File: src/rtl/usb_rw_burst_ctrl_pkg.sv
// Shared constants, enums and token packing for the USB page read/write controller.
package usb_rw_pkg;

  localparam logic [7:0] PID_OUT   = 8'b10000111;
  localparam logic [7:0] PID_IN    = 8'b10010110;
  localparam logic [7:0] PID_DATA0 = 8'b11000011;

  typedef enum logic [1:0] {
    TASK_IDLE  = 2'b00,
    TASK_READ  = 2'b01,
    TASK_WRITE = 2'b10
  } task_e;

  typedef enum logic [2:0] {
    S_IDLE,
    S_ADDR,
    S_WAIT_WR,
    S_DATA,
    S_DONE
  } state_e;

  function automatic logic [18:0] make_token(input logic [7:0] pid,
                                             input logic [6:0] addr,
                                             input logic [3:0] endp);
    return {pid, addr, endp};
  endfunction

endpackage

File: src/rtl/usb_rw_burst_ctrl_if.sv
// Task-side and protocol-side signal bundle of the burst controller.
interface usb_rw_burst_ctrl_if #(
  parameter int DATA_BYTES = 8,
  parameter int PAGE_W     = 16,
  parameter int MAX_PAGES  = 16,
  parameter int MAX_RETRY  = 3
);
  localparam int DW    = 8 * DATA_BYTES;
  localparam int CNT_W = $clog2(MAX_PAGES + 1);
  localparam int RTY_W = $clog2(MAX_RETRY + 1);

  logic [1:0]             task_i;
  logic                   start;
  logic [PAGE_W-1:0]      mempage;
  logic [CNT_W-1:0]       num_pages;
  logic [DW-1:0]          wr_data;
  logic                   wr_valid;
  logic                   wr_ready;
  logic                   ptcl_ready;
  logic                   ptcl_done;
  logic                   ptcl_success;
  logic [DW-1:0]          ptcl_data;
  logic [18:0]            token_pkt_out;
  logic [8+DW-1:0]        data_pkt_out;
  logic                   data_avail;
  logic [DW-1:0]          rd_data;
  logic                   rd_valid;
  logic                   busy;
  logic                   task_done;
  logic                   task_success;
  logic [RTY_W+CNT_W-1:0] fail_count;

  modport master (
    output task_i, start, mempage, num_pages, wr_data, wr_valid,
           ptcl_ready, ptcl_done, ptcl_success, ptcl_data,
    input  wr_ready, token_pkt_out, data_pkt_out, data_avail, rd_data,
           rd_valid, busy, task_done, task_success, fail_count
  );

  modport slave (
    input  task_i, start, mempage, num_pages, wr_data, wr_valid,
           ptcl_ready, ptcl_done, ptcl_success, ptcl_data,
    output wr_ready, token_pkt_out, data_pkt_out, data_avail, rd_data,
           rd_valid, busy, task_done, task_success, fail_count
  );
endinterface

File: src/rtl/usb_rw_burst_ctrl_bitrev.sv
// Combinational full-width bit reversal: bit i moves to bit W-1-i.
module bit_reverse_n #(
  parameter int W = 8
) (
  input  logic [W-1:0] i_d,
  output logic [W-1:0] o_q
);
  for (genvar g = 0; g < W; g++) begin : g_rev
    assign o_q[g] = i_d[W-1-g];
  end
endmodule

File: src/rtl/usb_rw_burst_ctrl.sv
// Host-side USB page read/write controller: multi-page bursts of address and
// data phases with per-phase bounded retry, write handshake and read strobe.
module usb_rw_burst_ctrl
  import usb_rw_pkg::*;
#(
  parameter int         DATA_BYTES = 8,
  parameter int         PAGE_W     = 16,
  parameter int         MAX_PAGES  = 16,
  parameter int         MAX_RETRY  = 3,
  parameter logic [6:0] DEV_ADDR   = 7'b1010000,
  parameter logic [3:0] ENDP_ADDR  = 4'b0010,
  parameter logic [3:0] ENDP_DATA  = 4'b0001
) (
  input logic                clk,
  input logic                rst,
  usb_rw_burst_ctrl_if.slave bus
);
  localparam int DW    = 8 * DATA_BYTES;
  localparam int CNT_W = $clog2(MAX_PAGES + 1);
  localparam int RTY_W = $clog2(MAX_RETRY + 1);
  localparam int FC_W  = RTY_W + CNT_W;

  state_e            r_state, w_next;
  task_e             r_task;
  logic [PAGE_W-1:0] r_cur_page;
  logic [CNT_W-1:0]  r_pages_left;
  logic [RTY_W-1:0]  r_retry;
  logic [FC_W-1:0]   r_fail_cnt;
  logic [DW-1:0]     r_wr_reg, r_rd_data;
  logic              r_rd_valid, r_gap, r_result, w_result_nxt;

  logic          w_in_phase, w_ok, w_fail, w_task_valid, w_can_retry, w_last;
  logic          w_avail, w_rd_data_phase, w_start_ok;
  logic [DW-1:0] w_rev_in, w_rev_out;
  logic          w_unused;

  assign w_unused        = bus.ptcl_ready;
  assign w_in_phase      = (r_state == S_ADDR) || (r_state == S_DATA);
  assign w_ok            = w_in_phase && bus.ptcl_done && bus.ptcl_success;
  assign w_fail          = w_in_phase && bus.ptcl_done && !bus.ptcl_success;
  assign w_task_valid    = (bus.task_i == TASK_READ) || (bus.task_i == TASK_WRITE);
  assign w_start_ok      = (r_state == S_IDLE) && bus.start && w_task_valid;
  assign w_can_retry     = r_retry < RTY_W'(MAX_RETRY);
  assign w_last          = r_pages_left == CNT_W'(1);
  assign w_rd_data_phase = (r_state == S_DATA) && (r_task == TASK_READ);

  always_ff @(posedge clk or posedge rst) begin
    if (rst) begin
      r_state  <= S_IDLE;
      r_result <= 1'b0;
    end else begin
      r_state  <= w_next;
      r_result <= w_result_nxt;
    end
  end

  always_comb begin
    w_next       = r_state;
    w_result_nxt = r_result;
    case (r_state)
      S_IDLE: begin
        if (w_start_ok) begin
          if (bus.num_pages == '0) begin
            w_next       = S_DONE;
            w_result_nxt = 1'b0;
          end else begin
            w_next = S_ADDR;
          end
        end
      end
      S_ADDR: begin
        if (w_ok) begin
          w_next = (r_task == TASK_WRITE) ? S_WAIT_WR : S_DATA;
        end else if (w_fail && !w_can_retry) begin
          w_next       = S_DONE;
          w_result_nxt = 1'b0;
        end
      end
      S_WAIT_WR: begin
        if (bus.wr_valid) w_next = S_DATA;
      end
      S_DATA: begin
        if (w_ok) begin
          if (w_last) begin
            w_next       = S_DONE;
            w_result_nxt = 1'b1;
          end else begin
            w_next = S_ADDR;
          end
        end else if (w_fail && !w_can_retry) begin
          w_next       = S_DONE;
          w_result_nxt = 1'b0;
        end
      end
      S_DONE:  w_next = S_IDLE;
      default: w_next = S_IDLE;
    endcase
  end

  // Burst bookkeeping, payload capture and failure accounting
  always_ff @(posedge clk or posedge rst) begin
    if (rst) begin
      r_task       <= TASK_IDLE;
      r_cur_page   <= '0;
      r_pages_left <= '0;
      r_retry      <= '0;
      r_fail_cnt   <= '0;
      r_wr_reg     <= '0;
      r_rd_data    <= '0;
      r_rd_valid   <= 1'b0;
      r_gap        <= 1'b0;
    end else begin
      r_gap      <= bus.ptcl_done;
      r_rd_valid <= 1'b0;
      if (w_start_ok) begin
        r_task       <= task_e'(bus.task_i);
        r_cur_page   <= bus.mempage;
        r_pages_left <= bus.num_pages;
        r_fail_cnt   <= '0;
        r_retry      <= '0;
      end
      if ((r_state == S_WAIT_WR) && bus.wr_valid) r_wr_reg <= bus.wr_data;
      if (w_ok) begin
        r_retry <= '0;
        if (r_state == S_DATA) begin
          r_pages_left <= r_pages_left - CNT_W'(1);
          r_cur_page   <= r_cur_page + PAGE_W'(1);
          if (r_task == TASK_READ) begin
            r_rd_data  <= bus.ptcl_data;
            r_rd_valid <= 1'b1;
          end
        end
      end
      if (w_fail) begin
        if (r_fail_cnt != '1) r_fail_cnt <= r_fail_cnt + FC_W'(1);
        if (w_can_retry) r_retry <= r_retry + RTY_W'(1);
      end
    end
  end

  // Address phases carry the page left-aligned; write data phases carry wr_reg
  assign w_rev_in = (r_state == S_ADDR) ? {r_cur_page, {(DW-PAGE_W){1'b0}}} : r_wr_reg;

  bit_reverse_n #(.W(DW)) u_rev (
    .i_d (w_rev_in),
    .o_q (w_rev_out)
  );

  // The gap cycle after every ptcl_done makes each request a fresh rising edge
  assign w_avail = w_in_phase && !r_gap;

  always_comb begin
    bus.token_pkt_out = '0;
    bus.data_pkt_out  = '0;
    if (w_avail) begin
      if (w_rd_data_phase) begin
        bus.token_pkt_out = make_token(PID_IN, DEV_ADDR, ENDP_DATA);
      end else begin
        bus.token_pkt_out = make_token(PID_OUT, DEV_ADDR, ENDP_ADDR);
        bus.data_pkt_out  = {PID_DATA0, w_rev_out};
      end
    end
  end

  assign bus.data_avail   = w_avail;
  assign bus.wr_ready     = r_state == S_WAIT_WR;
  assign bus.busy         = r_state != S_IDLE;
  assign bus.task_done    = r_state == S_DONE;
  assign bus.task_success = (r_state == S_DONE) && r_result;
  assign bus.rd_data      = r_rd_data;
  assign bus.rd_valid     = r_rd_valid;
  assign bus.fail_count   = r_fail_cnt;

endmodule
File: src/flat_wrapper.sv
// flat-port wrapper written by rule: the top's interface ports become plain ports
module usb_rw_burst_ctrl_flat import usb_rw_pkg::*;
#(
  parameter int         DATA_BYTES = 8,
  parameter int         PAGE_W     = 16,
  parameter int         MAX_PAGES  = 16,
  parameter int         MAX_RETRY  = 3,
  parameter logic [6:0] DEV_ADDR   = 7'b1010000,
  parameter logic [3:0] ENDP_ADDR  = 4'b0010,
  parameter logic [3:0] ENDP_DATA  = 4'b0001
)
  (clk, rst, bus_task_i, bus_start, bus_mempage, bus_num_pages, bus_wr_data, bus_wr_valid, bus_ptcl_ready, bus_ptcl_done, bus_ptcl_success, bus_ptcl_data, bus_wr_ready, bus_token_pkt_out, bus_data_pkt_out, bus_data_avail, bus_rd_data, bus_rd_valid, bus_busy, bus_task_done, bus_task_success, bus_fail_count);
  usb_rw_burst_ctrl_if #(.DATA_BYTES(DATA_BYTES), .PAGE_W(PAGE_W), .MAX_PAGES(MAX_PAGES), .MAX_RETRY(MAX_RETRY)) bus_i ();
  input logic clk;
  input logic rst;
  input wire logic [$bits(bus_i.task_i)-1:0] bus_task_i;
  input wire logic [$bits(bus_i.start)-1:0] bus_start;
  input wire logic [$bits(bus_i.mempage)-1:0] bus_mempage;
  input wire logic [$bits(bus_i.num_pages)-1:0] bus_num_pages;
  input wire logic [$bits(bus_i.wr_data)-1:0] bus_wr_data;
  input wire logic [$bits(bus_i.wr_valid)-1:0] bus_wr_valid;
  input wire logic [$bits(bus_i.ptcl_ready)-1:0] bus_ptcl_ready;
  input wire logic [$bits(bus_i.ptcl_done)-1:0] bus_ptcl_done;
  input wire logic [$bits(bus_i.ptcl_success)-1:0] bus_ptcl_success;
  input wire logic [$bits(bus_i.ptcl_data)-1:0] bus_ptcl_data;
  output wire logic [$bits(bus_i.wr_ready)-1:0] bus_wr_ready;
  output wire logic [$bits(bus_i.token_pkt_out)-1:0] bus_token_pkt_out;
  output wire logic [$bits(bus_i.data_pkt_out)-1:0] bus_data_pkt_out;
  output wire logic [$bits(bus_i.data_avail)-1:0] bus_data_avail;
  output wire logic [$bits(bus_i.rd_data)-1:0] bus_rd_data;
  output wire logic [$bits(bus_i.rd_valid)-1:0] bus_rd_valid;
  output wire logic [$bits(bus_i.busy)-1:0] bus_busy;
  output wire logic [$bits(bus_i.task_done)-1:0] bus_task_done;
  output wire logic [$bits(bus_i.task_success)-1:0] bus_task_success;
  output wire logic [$bits(bus_i.fail_count)-1:0] bus_fail_count;
  assign bus_i.task_i = bus_task_i;
  assign bus_i.start = bus_start;
  assign bus_i.mempage = bus_mempage;
  assign bus_i.num_pages = bus_num_pages;
  assign bus_i.wr_data = bus_wr_data;
  assign bus_i.wr_valid = bus_wr_valid;
  assign bus_i.ptcl_ready = bus_ptcl_ready;
  assign bus_i.ptcl_done = bus_ptcl_done;
  assign bus_i.ptcl_success = bus_ptcl_success;
  assign bus_i.ptcl_data = bus_ptcl_data;
  assign bus_wr_ready = bus_i.wr_ready;
  assign bus_token_pkt_out = bus_i.token_pkt_out;
  assign bus_data_pkt_out = bus_i.data_pkt_out;
  assign bus_data_avail = bus_i.data_avail;
  assign bus_rd_data = bus_i.rd_data;
  assign bus_rd_valid = bus_i.rd_valid;
  assign bus_busy = bus_i.busy;
  assign bus_task_done = bus_i.task_done;
  assign bus_task_success = bus_i.task_success;
  assign bus_fail_count = bus_i.fail_count;
  usb_rw_burst_ctrl #(.DATA_BYTES(DATA_BYTES), .PAGE_W(PAGE_W), .MAX_PAGES(MAX_PAGES), .MAX_RETRY(MAX_RETRY), .DEV_ADDR(DEV_ADDR), .ENDP_ADDR(ENDP_ADDR), .ENDP_DATA(ENDP_DATA)) u_core (.clk(clk), .rst(rst), .bus(bus_i));
endmodule
File: config.mk
export PLATFORM = asap7
export DESIGN_NAME = usb_rw_burst_ctrl_flat
export DESIGN_NICKNAME = d
export VERILOG_FILES = /design/src/rtl/usb_rw_burst_ctrl_pkg.sv /design/src/rtl/usb_rw_burst_ctrl_if.sv /design/src/rtl/usb_rw_burst_ctrl_bitrev.sv /design/src/rtl/usb_rw_burst_ctrl.sv /design/src/flat_wrapper.sv
export SDC_FILE = /design/constraint.sdc
export NUM_CORES = 1
export LEC_CHECK = 0
export BUFFER_PORTS_ARGS = -buffer_cell BUFx3_ASAP7_75t_R
export CAP_MARGIN = 20
export CORE_ASPECT_RATIO = 1.4
export CORE_MARGIN = 3
export CORE_UTILIZATION = 35
export CORNER = BC
export DETAILED_ROUTE_END_ITERATION = 6
export SLEW_MARGIN = 5
export SYNTH_ARGS = -nofsm -noshare
export SYNTH_HDL_FRONTEND = slang
export SYNTH_SLANG_ARGS = --single-unit
File: constraint.sdc
# times in ps, capacitances in fF
create_clock -name clk -period 870 [get_ports clk]
set_input_delay 174 -clock clk [delete_from_list [all_inputs] [get_ports clk]]
set_output_delay 174 -clock clk [all_outputs]
set_load 3 [all_outputs]
File: asap7_excerpts/config.mk
# From asap7/config.mk (excerpt)
# A value set with ?= is a default, which the design's own settings replace.
export DONT_USE_CELLS          = *x1p*_ASAP7* *xp*_ASAP7*
export DONT_USE_CELLS          += SDF* ICG*
export IO_PLACER_H             ?= M4
export IO_PLACER_V             ?= M5
export PLACE_DENSITY ?= 0.60
export MIN_ROUTING_LAYER       ?= M2
export MIN_CLK_ROUTING_LAYER   ?= M4
export MAX_ROUTING_LAYER       ?= M7
File: asap7_excerpts/tech.lef
# From asap7/lef/asap7_tech_1x_201209.lef (excerpt)
LAYER M2
  TYPE ROUTING ;
  DIRECTION HORIZONTAL ;
  WIDTH 0.018 ;
  PITCH 0.045 0.036 ;
END M2
LAYER M3
  TYPE ROUTING ;
  DIRECTION VERTICAL ;
  PITCH 0.036 ;
  WIDTH 0.018 ;
END M3
LAYER M4
  TYPE ROUTING ;
  DIRECTION HORIZONTAL ;
  PITCH 0.048 ;
  WIDTH 0.024 ;
END M4
LAYER M5
  TYPE ROUTING ;
  DIRECTION VERTICAL ;
  PITCH 0.048 ;
  WIDTH 0.024 ;
END M5
LAYER M6
  TYPE ROUTING ;
  DIRECTION HORIZONTAL ;
  PITCH 0.064 ;
  WIDTH 0.032 ;
END M6
LAYER M7
  TYPE ROUTING ;
  DIRECTION VERTICAL ;
  PITCH 0.064 ;
  WIDTH 0.032 ;
  TYPE ROUTING ;
  DIRECTION VERTICAL ;
END M7
# From asap7/lef/asap7sc7p5t_28_R_1x_220121a.lef (excerpt)
SITE asap7sc7p5t
  CLASS CORE ;
  SIZE 0.054 BY 0.270 ;
END asap7sc7p5t
File: asap7_excerpts/setRC.tcl
# From asap7/setRC.tcl (excerpt)
# kohm/um and fF/um, for estimates until the routed wires are extracted.
set_layer_rc -layer M2 -resistance 4.62311E-02 -capacitance 1.84542E-01
set_layer_rc -layer M3 -resistance 3.63251E-02 -capacitance 1.53955E-01
set_layer_rc -layer M4 -resistance 2.03083E-02 -capacitance 1.89434E-01
set_layer_rc -layer M5 -resistance 1.93005E-02 -capacitance 1.71593E-01
set_layer_rc -layer M6 -resistance 1.18619E-02 -capacitance 1.76146E-01
set_layer_rc -layer M7 -resistance 1.25311E-02 -capacitance 1.47030E-01
set_wire_rc -signal -resistance 3.23151E-02 -capacitance 1.73323E-01
set_wire_rc -clock -resistance 5.13971E-02 -capacitance 1.44549E-01
File: asap7_excerpts/cells.lib
/* An excerpt, not the whole library; the values are those that the flow read. Cells: for some kinds
   of gate, the type with the most instances after synthesis (run 1). It also covers part of the
   worst setup path after layout (run 1). Delay tables are given for some arcs of that path, cut to
   the rows and columns near its slews and loads. Units and nominal conditions, the same in each
   file, are given once. Everything else is left out. */
/* asap7/lib/NLDM/asap7sc7p5t_INVBUF_RVT_FF_nldm_220122.lib.gz */
library (asap7sc7p5t_INVBUF_RVT_FF_nldm_211120) {
  delay_model : table_lookup;
  capacitive_load_unit (1,ff);
  leakage_power_unit : "1pW";
  time_unit : "1ps";
  voltage_unit : "1V";
  input_threshold_pct_fall : 50;
  input_threshold_pct_rise : 50;
  nom_temperature : 0;
  nom_voltage : 0.77;
  output_threshold_pct_fall : 50;
  output_threshold_pct_rise : 50;
  slew_lower_threshold_pct_fall : 10;
  slew_lower_threshold_pct_rise : 10;
  slew_upper_threshold_pct_fall : 90;
  slew_upper_threshold_pct_rise : 90;
  operating_conditions (PVT_0P77V_0C) {
    process : 1;
    temperature : 0;
    voltage : 0.77;
  }
  lu_table_template (delay_template_7x7_x1) {
    variable_1 : input_net_transition;
    variable_2 : total_output_net_capacitance;
  }
  cell (BUFx3_ASAP7_75t_R) {
    area : 0.08748;
    pin (Y) {
      direction : output;
      function : "A";
      timing () {
        related_pin : "A";
        timing_sense : positive_unate;
        timing_type : combinational;
        cell_rise (delay_template_7x7_x1) {
          index_1 ("20, 40");
          index_2 ("46.08, 92.16");
          values ( \
            "56.3511, 97.0527", \
            "60.0748, 100.767" \
          );
        }
        cell_fall (delay_template_7x7_x1) {
          index_1 ("10, 20, 40");
          index_2 ("1.44, 2.88, 5.76");
          values ( \
            "13.7892, 15.4008, 18.1104", \
            "16.8735, 18.4813, 21.196", \
            "21.4569, 23.1935, 26.0286" \
          );
        }
      }
    }
    pin (A) {
      direction : input;
      capacitance : 0.693513;
    }
  }
  cell (INVx1_ASAP7_75t_R) {
    area : 0.04374;
    leakage_power () {
      value : 32.6162;
    }
    pin (Y) {
      direction : output;
      function : "!A";
    }
    pin (A) {
      direction : input;
      capacitance : 0.683716;
    }
  }
  cell (INVx3_ASAP7_75t_R) {
    area : 0.0729;
    pin (Y) {
      direction : output;
      function : "!A";
      timing () {
        related_pin : "A";
        timing_sense : negative_unate;
        timing_type : combinational;
        cell_fall (delay_template_7x7_x1) {
          index_1 ("20, 40, 80");
          index_2 ("5.76, 11.52");
          values ( \
            "11.5694, 16.7122", \
            "14.8628, 21.7159", \
            "18.9832, 28.1473" \
          );
        }
      }
    }
    pin (A) {
      direction : input;
      capacitance : 1.95945;
    }
  }
}
/* asap7/lib/NLDM/asap7sc7p5t_OA_RVT_FF_nldm_211120.lib.gz */
library (asap7sc7p5t_OA_RVT_FF_nldm_211120) {
  cell (OA21x2_ASAP7_75t_R) {
    area : 0.10206;
    leakage_power () {
      value : 118.393;
    }
    pin (Y) {
      direction : output;
      function : "(A1 * B) + (A2 * B)";
    }
    pin (A1) {
      direction : input;
      capacitance : 0.618357;
    }
    pin (A2) {
      direction : input;
      capacitance : 0.64849;
    }
    pin (B) {
      direction : input;
      capacitance : 0.636321;
    }
  }
}
/* asap7/lib/NLDM/asap7sc7p5t_SIMPLE_RVT_FF_nldm_211120.lib.gz */
library (asap7sc7p5t_SIMPLE_RVT_FF_nldm_250407) {
  lu_table_template (delay_template_7x7) {
    variable_1 : input_net_transition;
    variable_2 : total_output_net_capacitance;
  }
  cell (NAND2x1_ASAP7_75t_R) {
    area : 0.08748;
    cell_leakage_power : 73.0228;
    leakage_power () {
      value : 73.0228;
    }
    pin (Y) {
      direction : output;
      function : "(!A) + (!B)";
    }
    pin (A) {
      direction : input;
      capacitance : 1.07898;
    }
    pin (B) {
      direction : input;
      capacitance : 1.08055;
    }
  }
  cell (NAND2x2_ASAP7_75t_R) {
    area : 0.1458;
    pin (Y) {
      direction : output;
      function : "(!A) + (!B)";
      timing () {
        related_pin : "B";
        timing_sense : negative_unate;
        timing_type : combinational;
        cell_rise (delay_template_7x7) {
          index_1 ("160, 320");
          index_2 ("1.44, 2.88, 5.76");
          values ( \
            "26.0384, 32.2279, 42.4121", \
            "38.362, 46.5426, 59.8287" \
          );
        }
      }
    }
    pin (A) {
      direction : input;
      capacitance : 2.09909;
    }
    pin (B) {
      direction : input;
      capacitance : 2.22176;
    }
  }
  cell (NOR2x1_ASAP7_75t_R) {
    area : 0.08748;
    pin (Y) {
      direction : output;
      function : "(!A * !B)";
      timing () {
        related_pin : "B";
        timing_sense : negative_unate;
        timing_type : combinational;
        cell_fall (delay_template_7x7) {
          index_1 ("80, 160, 320");
          index_2 ("0.72, 1.44");
          values ( \
            "14.1667, 18.6409", \
            "18.2503, 24.149", \
            "23.5388, 31.4111" \
          );
        }
      }
    }
    pin (A) {
      direction : input;
      capacitance : 1.08944;
    }
    pin (B) {
      direction : input;
      capacitance : 1.10419;
    }
  }
  cell (OR3x1_ASAP7_75t_R) {
    area : 0.08748;
    pin (Y) {
      direction : output;
      function : "(A) + (B) + (C)";
      timing () {
        related_pin : "A";
        timing_sense : positive_unate;
        timing_type : combinational;
        cell_fall (delay_template_7x7) {
          index_1 ("10, 20, 40");
          index_2 ("23.04, 46.08");
          values ( \
            "73.841, 127.065", \
            "76.7037, 129.928", \
            "81.5859, 134.822" \
          );
        }
      }
    }
    pin (A) {
      direction : input;
      capacitance : 0.653695;
    }
    pin (B) {
      direction : input;
      capacitance : 0.613187;
    }
    pin (C) {
      direction : input;
      capacitance : 0.646268;
    }
  }
}
/* asap7/lib/NLDM/asap7sc7p5t_SEQ_RVT_FF_nldm_220123.lib */
library (asap7sc7p5t_SEQ_RVT_FF_nldm_220123) {
  lu_table_template (delay_template_7x7) {
    variable_1 : input_net_transition;
    variable_2 : total_output_net_capacitance;
  }
  cell (DFFASRHQNx1_ASAP7_75t_R) {
    area : 0.37908;
    leakage_power () {
      value : 190.671;
    }
    pin (QN) {
      direction : output;
      function : "IQN";
      timing () {
        related_pin : "CLK";
        timing_sense : non_unate;
        timing_type : rising_edge;
        cell_rise (delay_template_7x7) {
          index_1 ("10, 20");
          index_2 ("2.88, 5.76, 11.52, 23.04");
          values ( \
            "47.8334, 57.5094, 74.0094, 104.727", \
            "50.5411, 60.2201, 76.7139, 107.432" \
          );
        }
      }
    }
    pin (CLK) {
      direction : input;
      capacitance : 0.503152;
    }
    pin (D) {
      direction : input;
      capacitance : 0.623429;
    }
    pin (RESETN) {
      direction : input;
      capacitance : 0.802909;
    }
    pin (SETN) {
      direction : input;
      capacitance : 1.16446;
    }
    ff (IQN,IQNN) {
      clear : "!SETN";
      clocked_on : "CLK";
      next_state : "!D";
      preset : "!RESETN";
    }
  }
}
== The excerpt's cells in the synthesized netlist (run 1) ==
{| class="wikitable"
|+ Instances and area
! cell type !! number !! total area (sq um)
|-
| DFFASRHQNx1 || 166 || 62.927
|-
| OA21x2 || 138 || 14.084
|-
| INVx1 || 110 || 4.811
|-
| NAND2x1 || 92 || 8.048
|-
| NOR2x1 || 55 || 4.811
|-
| BUFx3 || 21 || 1.837
|-
| OR3x1 || 14 || 1.225
|-
| INVx3 || 1 || 0.073
|-
| other types (28) || 248 || 24.349
|-
| total || 845 || 122.166
|}

== Worst setup path after layout (run 1), arc by arc ==
Extracted parasitics: loads include the wires, and delays are computed at the effective capacitance, not at the whole load.

* Path kind: register -> output
* Launch clock arrival: 59.4 ps

{| class="wikitable"
|+ Arcs
! cell type !! pins !! edges !! input wire delay (ps) !! slew at the input (ps) !! load (fF) !! cell delay (ps) !! output arrival (ps)
|-
| DFFASRHQNx1 || CLK to QN || rise to rise || 0.0 || 10.6 || 9.24 || 66.3 || 125.7
|-
| INVx3 || A to Y || rise to fall || 2.2 || 67.7 || 6.12 || 18.0 || 145.9
|-
| OR3x1 || A to Y || fall to fall || 0.6 || 24.7 || 32.90 || 93.0 || 239.5
|-
| NAND2x2 || B to Y || fall to rise || 7.0 || 183.7 || 0.74 || 24.7 || 271.3
|-
| BUFx3 || A to Y || rise to rise || 0.1 || 26.9 || 62.59 || 44.4 || 315.7
|-
| NOR2x1 || B to Y || rise to fall || 52.6 || 207.9 || 0.77 || 20.2 || 388.6
|-
| BUFx3 || A to Y || fall to fall || 0.1 || 29.9 || 3.96 || 21.5 || 410.1
|}

* Arrival: 411.1 ps
* Required time: 696.0 ps
* Setup slack: 284.9 ps

==> flow_summary.yaml, run 1 <==
status:
  run_status: "finished with violations"
  failed_checks: "slew limit"
drt:
  via_count: 9137
  routedWlPerCell_um: 2.494
  routed_wl_um: 3631
  dr.pass1.iters: 5
  viasPerCell: 6.275
  drt_iter0_drc: 201
  ant_nets: 0
  drc_errors: 0
pwr:
  combPwrFrac_pct: 45.1
  cellInternalPower_mw: 1.052
  power_mw: 1.626
  p_sw_mw: 0.5739
  clkPwrFrac_pct: 20.2
  seq_power_share_pct: 34.7
  peakVddDrop_uv: 2681
  power.density_mw_per_mm2: 9938
  p_leak_nw: 86.82
  swShare_pct: 35.30
setup_path:
  critPathKind: "reg -> out"
  rr_startpoint: "u_core.r_state[2]"
  crit_required_ps: 696
  crit_path_frequent_cell: "BUFx3"
  crit_path_end_kind: "output port"
  crit_family: "simple AND/OR/NAND/NOR gates"
  path_cells: "INVx3 > OR3x1 > NAND2x2 > BUFx3 > NOR2x1 > BUFx3"
  r2r-end: "u_core.bus.rd_data[52]"
  critPathMaxStageDelay_ps: 93
  cp.depth: 6
  cp-start-kind: "flop"
  worstPathBufferInverterCount: 3
  crit_fanout: 48
  endpoint: "bus_data_pkt_out[32]"
  reg2reg_depth: 7
  cp.arrival_ps: 411
  worstSetupStartpoint: "u_core.r_state[2]"
  critPathSlowestCell: "OR3x1"
  reg2reg_slack_ps: 473
cells_and_area:
  final_cell_mix: "BUFx3, DFFASRHQNx1, TIEHIx1, OA21x2, INVx1"
  seq_area_um2: 62.93
  n_antenna_cell: 0
  drive_above_1_share_pct: 45.99
  final_common_cell: "BUFx3"
  layout.nets: 1441
  n_fill_cell: 1810
  multiInputGateArea_um2: 48.41
  area_growth_pct: 33.93
clock_network:
  root_buffer: "BUFx8"
  h-tree-depth: 4
  ctsHoldBuffers: 0
  clk_latency_ps: 60
  clk_pin_slew_ps: 11
  clock_path_buffers: 2
  cts_buffers: 17
  cts_tree: "done"
  cts_setup_buffers: 0
  cts.sinks: 166
  ctsResizeCount: 0
synthesis:
  synth_area_leaders: "DFFASRHQNx1, OA21x2, NAND2x1"
  async_flop_share_pct: 100.0
  syn_area_um2: 122.2
  ys_seq_elements: 166
  synth_ff_type: "DFFASRHQNx1"
  synth-seq-area-share_pct: 51.51
  syn_inst: 845
  yosysTopAreaCell: "DFFASRHQNx1"
  syn_area_per_cell_um2: 0.1446
  yosys_warnings: 1
  ys_types: 36
  synth_top_area_share_pct: 51.51
hold_path:
  hold_path_class: "reg -> reg"
timing:
  drv_slew: 57
  hold_viol_final: 0
  grt_setup_unrepaired: "false"
  fmax_mhz: 1709
  fin_tns_setup_ps: 0
  skew_ps: 4.535
  slew_headroom_pct: -13.41
  worst_pin_slew_ps: 362.9
  setup_viol: 0
  period_needed_ps: 585.1
  min_period_over_period_pct: 67.25
die:
  rows: 80
  initial_utilization_pct: 35.99
  io_pins: 326
  die_h_um: 28.11
  die-area_um2: 612.4
  die_w_um: 21.79
  core_um2: 339.4
place:
  dp_hpwl_um: 2820
  place.gp.congestion: 0.5440
  io_buffers: 310
grt:
  grt_max_degree: 120
  grt_overflow: 0
  grt_pass1_wl_um: 5313
  grt_pass1_vias: 8407
  grtUsageTotal_pct: 7.001
run:
  cap_violations: 0
[worst min-delay path by stage]
stage                             startpoint                  endpoint  slack, ps  cells past startpoint
global route        u_core.bus.fail_count[6]  u_core.bus.fail_count[6]         48                      1
CTS                 u_core.bus.fail_count[6]  u_core.bus.fail_count[6]         48                      1
floorplan           u_core.bus.fail_count[6]  u_core.bus.fail_count[6]         45                      1
finish              u_core.bus.fail_count[6]  u_core.bus.fail_count[6]         47                      1
detailed placement     u_core.r_cur_page[15]     u_core.r_cur_page[15]         47                      1
global placement    u_core.bus.fail_count[6]  u_core.bus.fail_count[6]         47                      1
[worst register-to-register path, stage delays in order, from the launching register on]
cell         delay, ps
DFFASRHQNx1         66
INVx3               20
OR4x1               75
OR5x1               48
BUFx3               33
INVx1               24
BUFx3               41
OA21x2              73
[final cells by class]
class                      instances  share of cell area (%)
clock buffer                      22                   3.654
sequential                       166                   38.46
clock inverter                    10                  0.5258
tie                              180                   4.812
inverter                         111                   3.003
tap                              160                   2.852
timing repair buffer             316                   17.11
multi-input combinational        491                   29.58
[stage by stage]
step                      hold WS (ps)  cell area (um^2)  setup slack, ps  util [%]  std cells
after floorplan                  45.09             130.0            383.9         -       1023
after global placement           47.45             156.5            363.1     46.10       1423
after detailed placement         46.61             156.8            360.1     46.19       1424
after CTS                        47.66             163.6            291.3     48.20       1456
after global routing             48.49             163.6            260.4     48.20       1456
final                            47.33             163.6            284.9     48.20       1456
[synthesized netlist by cell type, types with 2 or more instances]
cell         number
AOI21x1           4
AND3x1           15
NOR2x1           55
AO22x1            3
AND5x1            3
BUFx2            50
AND4x1            4
OR2x2            68
AOI211x1          3
AO32x1            5
OR4x1             8
OAI21x1           2
BUFx4f            3
NAND2x1          92
OA222x2           5
INVx1           110
AO21x1           23
OA21x2          138
OR3x1            14
OA22x2            3
OR5x1             6
OAI22x1           3
BUFx3            21
AND2x2            6
DFFASRHQNx1     166
OA211x2          21
AO221x1           5
[metal layers]
metal | global-route usage (%) | vias up | wire length (um)
M2 | 14.13 | 5014 | 1317
M4 | 6.867 | 145 | 706
M5 | 3.842 | 4 | 290
M3 | 10.52 | 550 | 1316
M7 | 0 | - | 0
M1 | - | 3424 | -
M6 | 0 | 0 | 0
[logic make-up (layout without fill, tap and decap cells)]
group,after synthesis,in the layout,synth area share (%)
flip-flops,166,166,51.51
other,2,180,0.07161
XOR/XNOR,2,2,0.2626
buffers and inverters,186,459,8.891
AO/OA/AOI/OAI,217,217,19.37
AND/OR/NAND/NOR,272,272,19.89
[power by group through the flow]
stage / Sequential [mW] / Combinational (mW) / Clock (mW)
6_report: 0.565 / 0.733 / 0.329
5_1_grt: 0.573 / 0.770 / 0.344
4_1_cts: 0.565 / 0.738 / 0.336
3_5_place_dp: 0.570 / 0.735 / 0
3_3_place_gp: 0.570 / 0.732 / 0
2_1_floorplan: 0.561 / 0.519 / 0
Power figures use the tool's default switching activity.
==> run 2: changes to the inputs <==
ABC_AREA = 1   (was default)
clock period = 590 ps   (was 870 ps; I/O delays follow)
==> run 2 against run 1 <==
  * The run now ends clean
  * Sequential power is 30% higher
  * Clock power is 51% higher
  * Non-clock buffer count is 1 higher
  * Largest power group unchanged
  * Largest cell class unchanged
  * Power is 44% higher
==> flow_summary.yaml, run 2 <==
clock_network:
  h-tree-depth: 4
  cts_buffers: 17
  clk_pin_slew_ps: 14
  cts_setup_buffers: 0
  ctsHoldBuffers: 0
  cts.sinks: 166
  root_buffer: "BUFx8"
  clk_latency_ps: 63
  ctsResizeCount: 0
  clock_path_buffers: 2
  cts_tree: "done"
grt:
  grt_pass1_vias: 9362
  grtUsageTotal_pct: 7.222
  grt_max_degree: 83
  grt_pass1_wl_um: 5783
  grt_overflow: 0
synthesis:
  async_flop_share_pct: 100.0
  yosys_warnings: 1
  synth-seq-area-share_pct: 47.74
  syn_area_um2: 131.8
  synth_common_cells: "DFFASRHQNx1, INVx1, AO21x1"
  synth_top_area_share_pct: 47.74
  syn_inst: 974
  ys_types: 33
  synth_ff_type: "DFFASRHQNx1"
  ys_seq_elements: 166
  syn_area_per_cell_um2: 0.1353
  synth_area_leaders: "DFFASRHQNx1, AO21x1, AND3x1"
  yosysMostFrequentCell: "DFFASRHQNx1"
  yosysTopAreaCell: "DFFASRHQNx1"
setup_path:
  critPathSlowestCell: "NOR2x2"
  crit_required_ps: 472
  critPathKind: "reg -> out"
  crit_fanout: 48
  crit_path_end_kind: "output port"
  cp.arrival_ps: 409
  path_cells: "INVx3 > NAND2x1 > NOR2x1 > NOR2x2 > AND2x2 > BUFx3"
  critPathMaxStageDelay_ps: 81
  cp-start-kind: "flop"
place:
  dp_hpwl_um: 3048
  placedCellCount: 1557
  place.gp.congestion: 0.5351
  io_buffers: 310
  pre_cts_slack_ps: 132.9
timing:
  grt_setup_unrepaired: "false"
  hold_viol_final: 0
  drv_slew: 0
  fin_tns_setup_ps: 0
  worst_pin_slew_ps: 223.6
  fmax_mhz: 1899
  final_critical_path_setup_slack_ps: 63.36
  skew_ps: 6.969
  slew_headroom_pct: 30.13
  min_period_over_period_pct: 89.26
  period_needed_ps: 526.6
  setup_viol: 0
drt:
  drc_errors: 0
  wl_m4_um: 562
  viasPerCell: 6.224
  drt_iter0_drc: 204
  routedWlPerCell_um: 2.508
  via_count: 9890
  wl_m2_um: 1341
  ant_nets: 0
  dr.pass1.iters: 4
  routed_wl_um: 3986
  m3_length_um: 1645
hold_path:
  hold_path_class: "reg -> reg"
pwr:
  p_leak_nw: 92.89
  power.density_mw_per_mm2: 13430
  peakVddDrop_uv: 5338
die:
  die-area_um2: 648.8
  core_um2: 371.1
  die_w_um: 22.40
  io_pins: 326
  rows: 84
  die_h_um: 28.96
  initial_utilization_pct: 35.52
cells_and_area:
  n_antenna_cell: 0
  final_common_cell: "BUFx3"
  drive_above_1_share_pct: 33.50
  n_fill_cell: 1933
  fin_cells: 1589
  layout.nets: 1566
  area_growth_pct: 32.16
  final_cell_mix: "BUFx3, DFFASRHQNx1, TIEHIx1, INVx1, AO21x1"
run:
  cap_violations: 0
status:
  run_status: "finished, final reports clean"
-- run 2: cell types whose count changed after synthesis, moves of 20 or more --
cell | previous run | this run
OA21x2 | 138 | 38
AND2x2 | 6 | 37
AND3x1 | 15 | 119
BUFx2 | 50 | 73
AND2x4 | 0 | 20
OR2x2 | 68 | 2
INVx1 | 110 | 157
OA211x2 | 21 | 1
AO21x1 | 23 | 133
OAI21x1 | 2 | 27
-- run 2: routing by layer --
metal / track usage, % / vias to the layer above / share of wire [%]
M3: 12.59 / 572 / 41
M1: - / 3756 / -
M5: 4.673 / 4 / 11
M4: 5.110 / 224 / 14
M7: 0 / - / 0
M2: 13.63 / 5332 / 34
M6: 0 / 2 / 0
-- run 2: cell families (layout without fill, tap and decap cells) --
family          count (synthesis)  after routing  share of synthesized area, %
xor+xnor                       13             13                         1.582
simple gates                  322            322                         23.14
buf+inv                       242            511                         10.26
flops                         166            166                         47.74
other cells                     2            180                       0.06636
compound gates                229            229                         17.21
-- run 2: per-stage QoR --
stage               power [mW]  utilization (%)  area (um^2)  hold slack, ps
global route             2.431            46.95        174.2           41.67
global placement         1.859            44.74        166.0           39.90
floorplan                1.586                -        139.6           38.33
detailed placement       1.864            44.74        166.0           40.15
finish                   2.340            46.95        174.2           40.17
CTS                      2.365            46.95        174.2           40.32
-- run 2: where the power goes --
group	switching (mW)	internal [mW]	total [mW]
sequential	0.0970	0.637	0.734
combinational	0.604	0.506	1.11
clock	0.216	0.280	0.496
-- run 2: worst max-delay path, delay by kind of cell, from the launching register on --
| kind | cells | cell delay, ps |
|---|---|---|
| AND/OR/NAND/NOR | 4 | 209 |
| flip-flops | 1 | 57 |
| buffers and inverters | 2 | 38 |
-- run 2: final cells by class --
| class | instances | area, um^2 | area share (%) |
|---|---|---|---|
| Clock buffer | 17 | 5.307 | 3.046 |
| Clock inverter | 15 | 2.872 | 1.649 |
| Inverter | 162 | 7.217 | 4.143 |
| Multi-Input combinational cell | 564 | 55.33 | 31.76 |
| Sequential cell | 166 | 62.93 | 36.12 |
| Tap cell | 168 | 4.899 | 2.812 |
| Tie cell | 180 | 7.873 | 4.519 |
| Timing Repair Buffer | 317 | 27.79 | 15.95 |
-- run 2: worst paths after layout --
check | start | to | slack (ps) | cells past startpoint
min in group asynchronous | rst | u_core.bus.rd_data[5] | 67 | 2
worst min-delay path | u_core.r_pages_left[3] | u_core.r_pages_left[3] | 40 | 1
worst max-delay path | u_core.r_state[0] | bus_data_pkt_out[18] | 63 | 6
worst max register to register | u_core.r_state[0] | u_core.r_cur_page[8] | 266 | 8
max in group asynchronous | rst | u_core.r_wr_reg[21] | 402 | 3
worst min register to register | u_core.r_pages_left[3] | u_core.r_pages_left[3] | 40 | 1
==> run 3: changes to the inputs <==
CTS_BUF_LIST = BUFx8_ASAP7_75t_R   (was default)
==> run 3 against run 2 <==
  * Non-clock buffer count unchanged
  * Worst hold slack gained 0.071 ps
  * Wire length fell by 0.25%
  * Critical path depth unchanged
==> flow_summary.yaml, run 3 (synthesis gave the netlist of run 2 again) <==
status:
  run_status: "finished, final reports clean"
drt:
  drt_iter0_drc: 172
  drc_errors: 0
  routed_wl_um: 3976
  dr.pass1.iters: 3
  viasPerCell: 6.198
  via_count: 9849
  ant_nets: 0
  routedWlPerCell_um: 2.502
setup_path:
  reg2reg_slack_ps: 265
  critPathSlowestCell: "NOR2x2"
  crit_fanout: 48
  crit_required_ps: 472
  cp.depth: 6
  crit_path_end_kind: "output port"
  cp-start-kind: "flop"
  worstSetupStartpoint: "u_core.r_state[0]"
  critPathMaxStageDelay_ps: 81
  crit_family: "simple AND/OR/NAND/NOR gates"
  worstPathBufferInverterCount: 2
  rr_startpoint: "u_core.r_state[0]"
  cp.arrival_ps: 401
  reg2reg_depth: 8
  path_cells: "INVx3 > NAND2x1 > NOR2x1 > NOR2x2 > AND2x2 > BUFx3"
  critPathKind: "reg -> out"
  r2r-end: "u_core.r_cur_page[8]"
clock_network:
  clk_latency_ps: 52
  cts_setup_buffers: 0
  cts_buffers: 17
  root_buffer: "BUFx8"
  cts.sinks: 166
  clock_path_buffers: 2
  ctsHoldBuffers: 0
  ctsResizeCount: 0
  cts_tree: "done"
  h-tree-depth: 4
  clk_pin_slew_ps: 15
timing:
  drv_slew: 0
  setup_viol: 0
  hold_viol_final: 0
  fin_tns_setup_ps: 0
  hold_ws_ps: 40.24
  skew_ps: 4.571
  period_needed_ps: 518.7
  slew_headroom_pct: 28.53
  grt_setup_unrepaired: "false"
  worst_pin_slew_ps: 228.7
  min_period_over_period_pct: 87.92
  fmax_mhz: 1928
pwr:
  clkPwrFrac_pct: 15.6
  power.density_mw_per_mm2: 12700
  swShare_pct: 40.77
  cellInternalPower_mw: 1.293
  p_sw_mw: 0.8902
  combPwrFrac_pct: 50.9
  seq_power_share_pct: 33.6
  peakVddDrop_uv: 3786
  p_leak_nw: 90.10
grt:
  grtUsageTotal_pct: 7.222
  grt_pass1_wl_um: 5784
  grt_max_degree: 83
  grt_pass1_vias: 9363
  grt_overflow: 0
cells_and_area:
  layout.nets: 1566
  n_antenna_cell: 0
  drive_above_1_share_pct: 33.50
  area_growth_pct: 30.39
  final_common_cell: "BUFx3"
  final_cell_mix: "BUFx3, DFFASRHQNx1, TIEHIx1, INVx1, AO21x1"
place:
  place.gp.congestion: 0.5351
  dp_hpwl_um: 3048
  io_buffers: 310
die:
  rows: 84
  die_h_um: 28.96
  die-area_um2: 648.8
  io_pins: 326
  core_um2: 371.1
  initial_utilization_pct: 35.52
  die_w_um: 22.40
hold_path:
  min_from: "u_core.r_pages_left[3]"
  hold_path_class: "reg -> reg"
  min_to: "u_core.r_pages_left[3]"
  hold_depth: 1
run:
  cap_violations: 0
==> run 3: cell count changes in the layout (fill, tap and decap cells not counted) <==
cell,previous run,this run
BUFx16f,16,0
BUFx8,1,17
==> run 3: layout make-up <==
class	count	area, um^2
inverter	162	7.217
tap	168	4.899
timing repair buffer	317	27.79
fill	1936	199.2
sequential	166	62.93
tie	180	7.873
clock inverter	15	2.872
clock buffer	17	2.974
multi-input combinational	564	55.33
==> run 3: how the worst max path moves through the flow <==
stage,endpoint,slack [ps]
2_1_floorplan,u_core.bus.fail_count[0],160
4_1_cts,bus_data_pkt_out[18],75
5_1_grt,bus_data_pkt_out[18],50
3_5_place_dp,bus_data_pkt_out[18],133
3_3_place_gp,bus_data_pkt_out[19],137
6_report,bus_data_pkt_out[18],71
==> run 3: layer usage <==
metal  wire length [um]  global-route usage [%]  part of all wire, %
M2                 1337                   13.61                   34
M3                 1644                   12.57                   41
M4                  560                   5.163                   14
M5                  434                   4.655                   11
M6                    0                       0                    0
M7                    0                       0                    0
==> run 3: stage by stage <==
step	power, mW	setup slack [ps]	std cells	utilization (%)	cell area [um^2]
after global routing	2.271	50.46	1589	46.32	171.9
after global placement	1.859	137.4	1557	44.74	166.0
final	2.183	71.28	1589	46.32	171.9
after floorplan	1.586	159.9	1152	-	139.6
after CTS	2.207	74.97	1589	46.32	171.9
after detailed placement	1.864	132.9	1557	44.74	166.0
==> run 3: power groups by stage <==
stage | clock network (mW) | logic [mW] | registers, mW
2_1_floorplan | 0 | 0.853 | 0.733
3_3_place_gp | 0 | 1.12 | 0.742
3_5_place_dp | 0 | 1.12 | 0.744
4_1_cts | 0.348 | 1.13 | 0.734
5_1_grt | 0.360 | 1.17 | 0.742
6_report | 0.340 | 1.11 | 0.733
